`src/rtl/rgb_pkg.sv`:
```
// Shared types for the RGB sequencer slice: button debouncer FSM states and
// the sequencer's own colour states.
package rgb_pkg;

   typedef enum logic [1:0] {
      IDLE         = 2'b00,
      PRESS_WAIT   = 2'b01,
      PRESSED      = 2'b11,
      RELEASE_WAIT = 2'b10
   } button_state_e;

   typedef enum logic [1:0] {
      SEQ_IDLE  = 2'b00,
      SEQ_RED   = 2'b01,
      SEQ_GREEN = 2'b10,
      SEQ_BLUE  = 2'b11
   } seq_state_e;

   // Flops between an asynchronous pad and the first consumer in clk.
   localparam int SYNC_STAGES = 2;

endpackage

```
`src/rtl/sync_2ff.sv`:
```
// Two-flop synchronizer for a single asynchronous pad input; resets to 0.
module sync_2ff (
   input  logic clk,
   input  logic reset,
   input  logic d,
   output logic q
);

   logic meta;

   always_ff @(posedge clk or posedge reset) begin
      if (reset) begin
         meta <= 1'b0;
         q    <= 1'b0;
      end else begin
         meta <= d;
         q    <= meta;
      end
   end

endmodule

```
`src/rtl/button_debouncer.sv`:
```
// Push-button conditioner: synchronizes the raw pad, filters contact bounce
// with a stability counter, and emits a debounced level plus press/release pulses.
module button_debouncer
   import rgb_pkg::*;
#(
   parameter int DEBOUNCE_CYCLES = 10
) (
   input  logic clk,
   input  logic reset,
   input  logic button_raw,
   output logic pressed,
   output logic press_pulse,
   output logic release_pulse
);

   localparam int CNT_W = $clog2(DEBOUNCE_CYCLES);
   localparam logic [CNT_W-1:0] CNT_LAST = CNT_W'(DEBOUNCE_CYCLES - 1);

   if (DEBOUNCE_CYCLES < 2) begin : g_param_check
      $error("button_debouncer: DEBOUNCE_CYCLES must be at least 2");
   end

   button_state_e    state, next_state;
   logic [CNT_W-1:0] cnt, cnt_next;
   logic             s;
   logic             done;
   logic             illegal;
   logic             press_next, release_next, pressed_next;

   sync_2ff u_sync (
      .clk   (clk),
      .reset (reset),
      .d     (button_raw),
      .q     (s)
   );

   assign done = (cnt == CNT_LAST);

   always_comb begin
      next_state = state;
      illegal    = 1'b0;
      case (state)
         IDLE:         if (s) next_state = PRESS_WAIT;
         PRESS_WAIT: begin
            if (!s)        next_state = IDLE;
            else if (done) next_state = PRESSED;
         end
         PRESSED:      if (!s) next_state = RELEASE_WAIT;
         RELEASE_WAIT: begin
            if (s)         next_state = PRESSED;
            else if (done) next_state = IDLE;
         end
         default: begin
            next_state = button_state_e'('x);
            illegal    = 1'b1;
         end
      endcase

      press_next   = (state == PRESS_WAIT) && (next_state == PRESSED);
      release_next = (state == RELEASE_WAIT) && (next_state == IDLE);
      pressed_next = (next_state == PRESSED) || (next_state == RELEASE_WAIT);
      if (illegal) begin
         press_next   = 1'bx;
         release_next = 1'bx;
         pressed_next = 1'bx;
      end

      // done always forces an exit, so the counter never reaches wrap-around
      if ((next_state != state) || (state == IDLE) || (state == PRESSED))
         cnt_next = '0;
      else
         cnt_next = cnt + 1'b1;
   end

   always_ff @(posedge clk or posedge reset) begin
      if (reset) begin
         state         <= IDLE;
         cnt           <= '0;
         pressed       <= 1'b0;
         press_pulse   <= 1'b0;
         release_pulse <= 1'b0;
      end else begin
         state         <= next_state;
         cnt           <= cnt_next;
         pressed       <= pressed_next;
         press_pulse   <= press_next;
         release_pulse <= release_next;
      end
   end

endmodule
```
`config.mk`:
```
export PLATFORM = asap7
export DESIGN_NAME = button_debouncer
export DESIGN_NICKNAME = d
export VERILOG_FILES = /design/src/rtl/rgb_pkg.sv /design/src/rtl/sync_2ff.sv /design/src/rtl/button_debouncer.sv
export SDC_FILE = /design/constraint.sdc
export NUM_CORES = 1
export LEC_CHECK = 0
export ABC_AREA = 1
export BUFFER_PORTS_ARGS = -buffer_cell BUFx2_ASAP7_75t_R
export CORE_AREA = 1 1 5.1 5.3
export CORNER = TC
export CTS_CLUSTER_DIAMETER = 25
export DETAILED_ROUTE_END_ITERATION = 8
export DIE_AREA = 0 0 6.1 6.3
export GPL_ROUTABILITY_DRIVEN = 1
export GPL_TIMING_DRIVEN = 0
export PLACE_DENSITY_LB_ADDON = 0.2
export SKIP_CTS_REPAIR_TIMING = 1
export SLEW_MARGIN = 5
export SYNTH_ARGS = -nofsm -noshare
export SYNTH_HDL_FRONTEND = slang
export SYNTH_SLANG_ARGS = --single-unit
```
`constraint.sdc`:
```
# times in ps, capacitances in fF
create_clock -name clk -period 551 [get_ports clk]
set_input_delay 0 -clock clk [delete_from_list [all_inputs] [get_ports clk]]
set_output_delay 0 -clock clk [all_outputs]
set_load 0.5 [all_outputs]
```
==> flow_summary.yaml, run 1 <==
yosys:
  synth.distinct_cells: 18
  ys_top_cells_by_area: "DFFASRHQNx1 57%, NOR2x1 11%, NOR3x1 4.8%, INVx1 4.0%, NAND3x1 2.4%"
  synth_top_area_share_pct: 57.1
  synthCells: 40
  avgSynthCellArea_um2: 0.166
  synth.largest_area_cell: "DFFASRHQNx1"
  syn_area_um2: 6.63
  synth-seq-cells: 10
  yosysSeqAreaShare_pct: 57.1
  ys.warnings.count: 1
routing:
  dr.pass1.iters: 2
  finalWirelength_um: 90
  vias_per_cell: 4.16
  ant_nets: 0
  wl_m2_um: 34
  drtIter0Drc: 1
  wl_m3_um: 46
  drc_errors: 0
  wl_per_cell_um: 0.968
  vias: 387
  m4WireLength_um: 6
status:
  status: "finished clean"
timing:
  drv_slew: 0
  hold_viol: 0
  final-setup-viol-count: 0
  min_period_ps: 194
  relSlewSlack_pct: 73.8
  finalClockSkew_ps: 2.16
  worst_slew_pin_slew_ps: 83.7
  timing.final.crit_share_pct: 35.1
  fmax_mhz: 5160
  fin_setup_tns_ps: 0
  rsz0062_at_grt: "no"
worst_setup_path:
  endpoint: "cnt[2]$_DFF_PP0_"
  cp_max_fo: 5
  criticalPathCategory: "reg2reg"
  cp.arrival_ps: 217
  crit_path_start: "cnt[0]$_DFF_PP0_"
  r2r-start: "cnt[0]$_DFF_PP0_"
  required_ps: 574
  rr_worst_depth: 4
  r2r_slack_ps: 357
  rr_endpoint: "cnt[2]$_DFF_PP0_"
  startpoint_type: "register"
  cp-end-kind: "register"
power:
  peakVddDrop_uv: 849
  p_leak_nw: 5.42
  powerDensity_nw_per_um2: 4110
grt:
  grt-ovfl-total: 0
  grt_pass1_vias: 379
  grt_pass1_wl_um: 158
  grt_usage_pct: 3.53
  grt_start_max_net_pins: 11
place:
  place.gp.congestion: 0.465
  io_buffers: 5
  placed_area_um2: 8.27
  hpwl_um: 70.6
floorplanning:
  die_w_um: 6.10
  initial_core_util_pct: 40.4
  num_rows: 15
  fp.dieH_um: 6.30
  num_io_pins: 6
  dieArea_um2: 38.4
  core-area_um2: 16.4
finish:
  final_common_cell: "BUFx2"
  syn_to_final_growth_pct: 36.0
  mostFrequentLayoutCells: "13 x BUFx2, 10 x DFFASRHQNx1, 10 x TIEHIx1"
  drive_gt1_share_pct: 34.9
  final_nets: 67
  post-route-util_pct: 55.0
  antennaDiodeCount: 0
  final_area_um2: 9.03
worst_hold_path:
  hp-class: "in2async"
clock_network:
  tritoncts: "done"
  htreeDepth: 1
  clk_latency_ps: 39
  max-clock-path-buffers: 2
  cts.clk_slew.worst_paths_ps: 20
  cts_root_buffer: "BUFx2"
  numCtsBuffers: 3
  cts_sinks: 10
job:
  drv_cap: 0
==> worst min-delay path by stage <==
stage,start,to,slack [ps]
4_1_cts,button_raw,u_sync.meta$_DFF_PP0_,-40
3_3_place_gp,button_raw,u_sync.meta$_DFF_PP0_,5
5_1_grt,button_raw,u_sync.meta$_DFF_PP0_,9
6_report,reset,cnt[0]$_DFF_PP0_,9
2_1_floorplan,button_raw,u_sync.meta$_DFF_PP0_,-10
3_5_place_dp,button_raw,u_sync.meta$_DFF_PP0_,5
==> metrics by stage <==
stage	instances	hold slack, ps	worst slack (ps)	total power [W]
floorplan	49	-10.4	368	0.0000174
global placement	84	5.48	355	0.0000179
finish	93	8.79	357	0.0000371
CTS	88	-40.4	357	0.0000368
global route	93	9.30	350	0.0000383
detailed placement	84	5.48	353	0.0000179
==> worst max-delay path: stages, from the launching register on <==
cell and delay (ps):
DFFASRHQNx1 85, NOR2x2 30, NAND2x2 21, OAI21x1 25, NOR2x1 15
==> report_power, final <==
group	internal (W)	switching (W)	leakage [nW]
registers	0.0000141	0.000000786	1.54
logic	0.00000134	0.00000191	3.43
clock network	0.0000116	0.00000741	0.443
total	0.0000270	0.0000101	5.42
==> layout make-up <==
class / instances / area [µm²]
well taps: 30 / 0.875
fillers: 96 / 7.38
clock buffers: 4 / 0.394
inverters: 7 / 0.321
multi-input cells: 22 / 2.48
flip-flops and latches: 10 / 3.79
tie cells: 10 / 0.437
repair buffers: 10 / 0.729
==> flip-flops by register name (all words and copies together), names as in the netlist <==
signal / flops
pressed: 1
press_pulse: 1
release_pulse: 1
u_sync.q: 1
cnt: 4
u_sync.meta: 1
state: 1
==> cells in the mapped netlist (all sizes together) <==
cell type / instances
OR2: 1
NAND2: 2
NOR2: 9
OA21: 1
AOI21: 1
TIEHI: 1
AND2: 1
XOR2: 1
NAND3: 1
DFFASRHQN: 10
OAI21: 1
XNOR2: 1
INV: 7
AND3: 1
NOR3: 2
==> per-layer routing <==
layer  GRT usage [%]  vias up  part of all wire, %
M7                 0        -                    0
M6                 0        0                    0
M5              2.29        0                  2.2
M4              2.29        4                  6.7
M3              6.35       14                   51
M2              6.67      215                   38
M1                 -      154                    -
==> cells by family after synthesis <==
family,synth area share [%]
other,0.659
XOR/XNOR,4.84
AND/OR/NAND/NOR,27.5
AO/OA/AOI/OAI,5.05
flip-flops,57.1
buffers and inverters,4.84
Power figures use the tool's default switching activity.
==> run 2, diff against run 1 <==
- clock period: 551 -> 174 ps (I/O delays scaled with it)
==> run 2 against run 1 <==
The flow now finishes with violations (negative setup slack). Routed wire length increased by 3.3%. Via count rose by 6.5%. Global-route usage is 0.40 points lower. Critical endpoint is now cnt[3]$_DFF_PP0_.
==> flow_summary.yaml, run 2 (synthesis gave the netlist of run 1 again) <==
timing:
  relSlewSlack_pct: 72.6
  drv_slew: 0
  timing.final.crit_share_pct: 102
  hold_viol: 0
  timing.final.ws_setup_ps: -3.95
  min_period_ps: 178
  final-setup-viol-count: 3
  fmax_mhz: 5620
  rsz0062_at_grt: "yes"
  worst_slew_pin_slew_ps: 87.6
  finalClockSkew_ps: 2.55
place:
  place.gp.congestion: 0.467
  io_buffers: 5
  placed_cells: 84
  post-place-ws_ps: -13.9
  hpwl_um: 64.9
finish:
  mostFrequentLayoutCells: "13 x BUFx2, 10 x DFFASRHQNx1, 10 x TIEHIx1"
  largest_register: "cnt"
  syn_to_final_growth_pct: 43.5
  largest_reg_flops: 4
  antennaDiodeCount: 0
  final_common_cell: "BUFx2"
  final_nets: 74
  drive_gt1_share_pct: 40.6
  num-fill-cells: 98
  stdcell_count: 99
  post-route-util_pct: 58.0
worst_setup_path:
  cp.arrival_ps: 199
  cp_max_fo: 4
  criticalPathCategory: "reg2reg"
  startpoint_type: "register"
  rr_worst_depth: 4
  cp-end-kind: "register"
  required_ps: 195
routing:
  vias_per_cell: 4.16
  finalWirelength_um: 93
  dr.pass1.iters: 2
  drc_errors: 0
  vias: 412
  wl_per_cell_um: 0.939
  drtIter0Drc: 1
  ant_nets: 0
floorplanning:
  fp.dieH_um: 6.30
  core-area_um2: 16.4
  die_w_um: 6.10
  num_rows: 15
  initial_core_util_pct: 40.4
  dieArea_um2: 38.4
  num_io_pins: 6
power:
  share_comb_of_total_power_pct: 14.8
  switchingPower_w: 0.0000299
  powerDensity_nw_per_um2: 10400
  switching_share_pct: 30.1
  peakVddDrop_uv: 2510
  p_int_w: 0.0000692
  p_leak_nw: 6.33
  sequentialPowerShare_pct: 46.5
  clkPwrFrac_pct: 38.6
clock_network:
  numCtsBuffers: 3
  cts_root_buffer: "BUFx2"
  tritoncts: "done"
  max-clock-path-buffers: 2
  cts_sinks: 10
  cts.clk_slew.worst_paths_ps: 18
  htreeDepth: 1
  clk_latency_ps: 38
grt:
  grt_usage_pct: 3.13
  grt-ovfl-total: 0
  grt_pass1_vias: 346
  grt_pass1_wl_um: 134
  grt_start_max_net_pins: 11
status:
  status: "finished, violations left"
  violations: "negative setup slack"
worst_hold_path:
  hp-class: "in2async"
job:
  drv_cap: 0
-- run 2: worst paths after layout --
path	to	slack [ps]	startpoint
setup reg to reg	cnt[3]$_DFF_PP0_	-4	cnt[0]$_DFF_PP0_
hold reg to reg	u_sync.q$_DFF_PP0_	47	u_sync.meta$_DFF_PP0_
max in group asynchronous	release_pulse$_DFF_PP0_	140	reset
min in group clk	u_sync.meta$_DFF_PP0_	12	button_raw
hold / removal	state[0]$_DFF_PP0_	12	reset
setup / recovery	cnt[3]$_DFF_PP0_	-4	cnt[0]$_DFF_PP0_
-- run 2: area by class of cell --
cell class / count / area (µm²) / area share [%]
flip-flops and latches: 10 / 3.79 / 39.8
multi-input cells: 22 / 2.54 / 26.6
repair buffers: 17 / 1.34 / 14.1
well taps: 30 / 0.875 / 9.19
tie cells: 10 / 0.437 / 4.59
inverters: 7 / 0.321 / 3.37
clock buffers: 3 / 0.219 / 2.30
-- run 2: routing by layer --
layer,wire (µm),vias up,global-route usage [%]
M1,-,167,-
M2,33,223,5.01
M3,48,17,6.18
M4,8,5,2.29
M5,2,0,1.96
M6,0,0,0
M7,0,-,0
-- run 2: through the flow --
step           hold WS, ps  setup TNS [ps]  total power [W]  instance area [µm²]
6_report              12.1           -5.05        0.0000991                 9.52
5_1_grt               11.5           -30.9         0.000103                 9.52
4_1_cts              -39.1           -60.7        0.0000950                 8.54
3_5_place_dp          5.49           -59.6        0.0000568                 8.33
3_3_place_gp          5.44           -60.0        0.0000568                 8.33
2_1_floorplan        -10.4           -14.5        0.0000554                 7.09
-- run 2: power groups by stage --
stage | logic, W | registers [W] | clock network, W
6_report | 0.0000147 | 0.0000461 | 0.0000383
5_1_grt | 0.0000155 | 0.0000462 | 0.0000409
4_1_cts | 0.00000865 | 0.0000471 | 0.0000392
3_5_place_dp | 0.00000861 | 0.0000482 | 0
3_3_place_gp | 0.00000858 | 0.0000482 | 0
2_1_floorplan | 0.00000733 | 0.0000480 | 0
-- run 2: critical path: stages, from the launching register on --
cell and delay, ps:
DFFASRHQNx1 77, BUFx3 30, NOR3x1 14, XOR2x2 30, NOR2x1 10
==> run 3, diff against run 2 <==
- SYNTH_HIERARCHICAL: default -> 1
- SYNTH_MINIMUM_KEEP_SIZE: default -> 0
==> run 3 against run 2 <==
The run still ends with negative setup slack unresolved. Sequential cell count unchanged. Clock skew fell by 0.090 ps. Fmax shrank 2.7%. Worst hold slack lost 5.0 ps. Routed wire length rose by 16%. Non-clock buffer count up 2. Register-to-register slack worse by 5 ps. Clock power up 3%. Die area stayed put. Synthesized cell count rose by 28%. Clock-buffer cell count did not move. Highest routed layer unchanged.
==> flow_summary.yaml, run 3 <==
status:
  status: "finished, violations left"
  violations: "negative setup slack"
finish:
  final_nets: 86
  final_common_cell: "BUFx2"
  syn_to_final_growth_pct: 39.2
  drive_gt1_share_pct: 46.9
  mostFrequentLayoutCells: "14 x BUFx2, 10 x DFFASRHQNx1, 10 x TIEHIx1"
  multi_input_area_um2: 3.24
  post-route-util_pct: 66.6
  largest_register: "cnt"
  largest_reg_flops: 4
  num-fill-cells: 90
  antennaDiodeCount: 0
  regArea_um2: 3.79
floorplanning:
  num_io_pins: 6
  dieArea_um2: 38.4
  num_rows: 15
  fp.dieH_um: 6.30
  initial_core_util_pct: 47.8
  die_w_um: 6.10
  core-area_um2: 16.4
yosys:
  syn_area_um2: 7.84
  synth.largest_area_cell: "DFFASRHQNx1"
  synth_flop_cell: "DFFASRHQNx1"
  yosysMostFrequentCell: "DFFASRHQNx1"
  async_reset_ff_share_pct: 100
  synth_top_area_share_pct: 48.3
  ys.warnings.count: 33
  yosysSeqAreaShare_pct: 48.3
  synthCells: 51
  avgSynthCellArea_um2: 0.154
  synth.distinct_cells: 18
  synth-seq-cells: 10
  ys_top_cells_by_area: "DFFASRHQNx1 48%, NOR2x1 6.7%, NAND2x1 5.6%, INVx3 4.6%, NAND3x1 4.1%"
  synth_commonest_cells: "10 x DFFASRHQNx1, 6 x NOR2x1, 5 x INVx1, 5 x INVx3, 5 x NAND2x1"
clock_network:
  clk_latency_ps: 39
  htreeDepth: 1
  tritoncts: "done"
  cts_sinks: 10
  numCtsBuffers: 3
  max-clock-path-buffers: 2
  cts_root_buffer: "BUFx2"
  cts.clk_slew.worst_paths_ps: 19
grt:
  grt_usage_pct: 3.69
  grt_start_max_net_pins: 9
  grt_pass1_vias: 409
  grt-ovfl-total: 0
  grt_pass1_wl_um: 166
job:
  drv_cap: 0
worst_setup_path:
  worstPathCellList: "INVx3, NOR2x2, NAND2x2, OAI21x1, NOR2x1"
  required_ps: 195
  cp_max_fo: 4
  max_stage_delay_ps: 76
  startpoint_type: "register"
  rr_worst_depth: 5
  cp-end-kind: "register"
  cp.arrival_ps: 204
  critPathSlowestCell: "DFFASRHQNx1"
  criticalPathCategory: "reg2reg"
routing:
  vias: 476
  drtIter0Drc: 1
  dr.pass1.iters: 2
  ant_nets: 0
  vias_per_cell: 4.29
  drc_errors: 0
  finalWirelength_um: 108
  wl_per_cell_um: 0.973
power:
  peakVddDrop_uv: 2270
  switching_share_pct: 32.7
  p_leak_nw: 7.75
  powerDensity_nw_per_um2: 9550
  share_comb_of_total_power_pct: 17.3
  sequentialPowerShare_pct: 44.9
  p_int_w: 0.0000701
  switchingPower_w: 0.0000341
  clkPwrFrac_pct: 37.7
timing:
  timing.final.ws_setup_ps: -8.85
  fmax_mhz: 5470
  hold_viol: 0
  finalClockSkew_ps: 2.46
  drv_slew: 0
  worst_slew_pin_slew_ps: 70.6
  final-setup-viol-count: 7
  relSlewSlack_pct: 77.9
  rsz0062_at_grt: "yes"
  timing.final.crit_share_pct: 105
  min_period_ps: 183
  hold-worst-slack_ps: 7.06
place:
  io_buffers: 5
  hpwl_um: 75.9
  place.gp.congestion: 0.503
worst_hold_path:
  hp-class: "in2async"
## run 3: power groups by stage
stage	Clock [W]	Sequential [W]	Combinational, W
5_1_grt	0.0000423	0.0000468	0.0000190
4_1_cts	0.0000394	0.0000473	0.0000122
3_3_place_gp	0	0.0000484	0.0000121
2_1_floorplan	0	0.0000482	0.0000104
6_report	0.0000394	0.0000468	0.0000181
3_5_place_dp	0	0.0000484	0.0000122
## run 3: cell type report
class / count / area share [%]
clock buffer: 3 / 2.00
multi-input combinational: 26 / 29.6
tap: 30 / 8.01
inverter: 13 / 7.34
timing repair buffer: 19 / 14.3
sequential: 10 / 34.7
tie: 10 / 4.01
## run 3: path summary, 6_finish.rpt
| path | start | to | slack [ps] |
|---|---|---|---|
| worst max-delay path | cnt[2]$_DFF_PP0_ | cnt[1]$_DFF_PP0_ | -9 |
| max in group asynchronous | reset | release_pulse$_DFF_PP0_ | 142 |
| worst min register to register | u_sync/meta$_DFF_PP0_ | u_sync/q$_DFF_PP0_ | 52 |
| worst max register to register | cnt[2]$_DFF_PP0_ | cnt[1]$_DFF_PP0_ | -9 |
| worst min-delay path | reset | u_sync/meta$_DFF_PP0_ | 7 |
| min in group clk | button_raw | u_sync/meta$_DFF_PP0_ | 12 |
## run 3: metrics by stage
step / setup slack, ps / instances / power, W / area (µm²) / setup TNS [ps]
after floorplan: -12.9 / 59 / 0.0000587 / 8.19 / -48.6
after global placement: -21.2 / 94 / 0.0000605 / 9.43 / -87.4
after detailed placement: -23.8 / 94 / 0.0000606 / 9.43 / -98.7
after CTS: -22.5 / 97 / 0.0000989 / 9.65 / -94.9
after global routing: -14.6 / 111 / 0.000108 / 10.9 / -70.3
final: -8.85 / 111 / 0.000104 / 10.9 / -38.4
## run 3: per-layer routing
layer	track usage, %	wire length [µm]	up-vias
M1	-	-	197
M2	7.31	35	261
M3	6.51	61	14
M4	1.95	9	4
M5	2.61	2	0
M6	0	0	0
M7	0	0	-
## run 3: kinds of logic after synthesis
| kind of cell | count (synthesis) | synth area share [%] |
|---|---|---|
| buffers and inverters | 13 | 10.0 |
| DFF | 10 | 48.3 |
| AOI/OAI and AO/OA | 3 | 4.46 |
| other | 2 | 1.12 |
| xor gates and xnor gates | 2 | 4.09 |
| and+or+nand+nor | 21 | 32.0 |
## run 3: worst max-delay path: cells and delay by family (launching register included)
family | cells | cell delay [ps]
flops | 1 | 76
compound gates | 1 | 23
buf+inv | 1 | 18
simple gates | 3 | 46
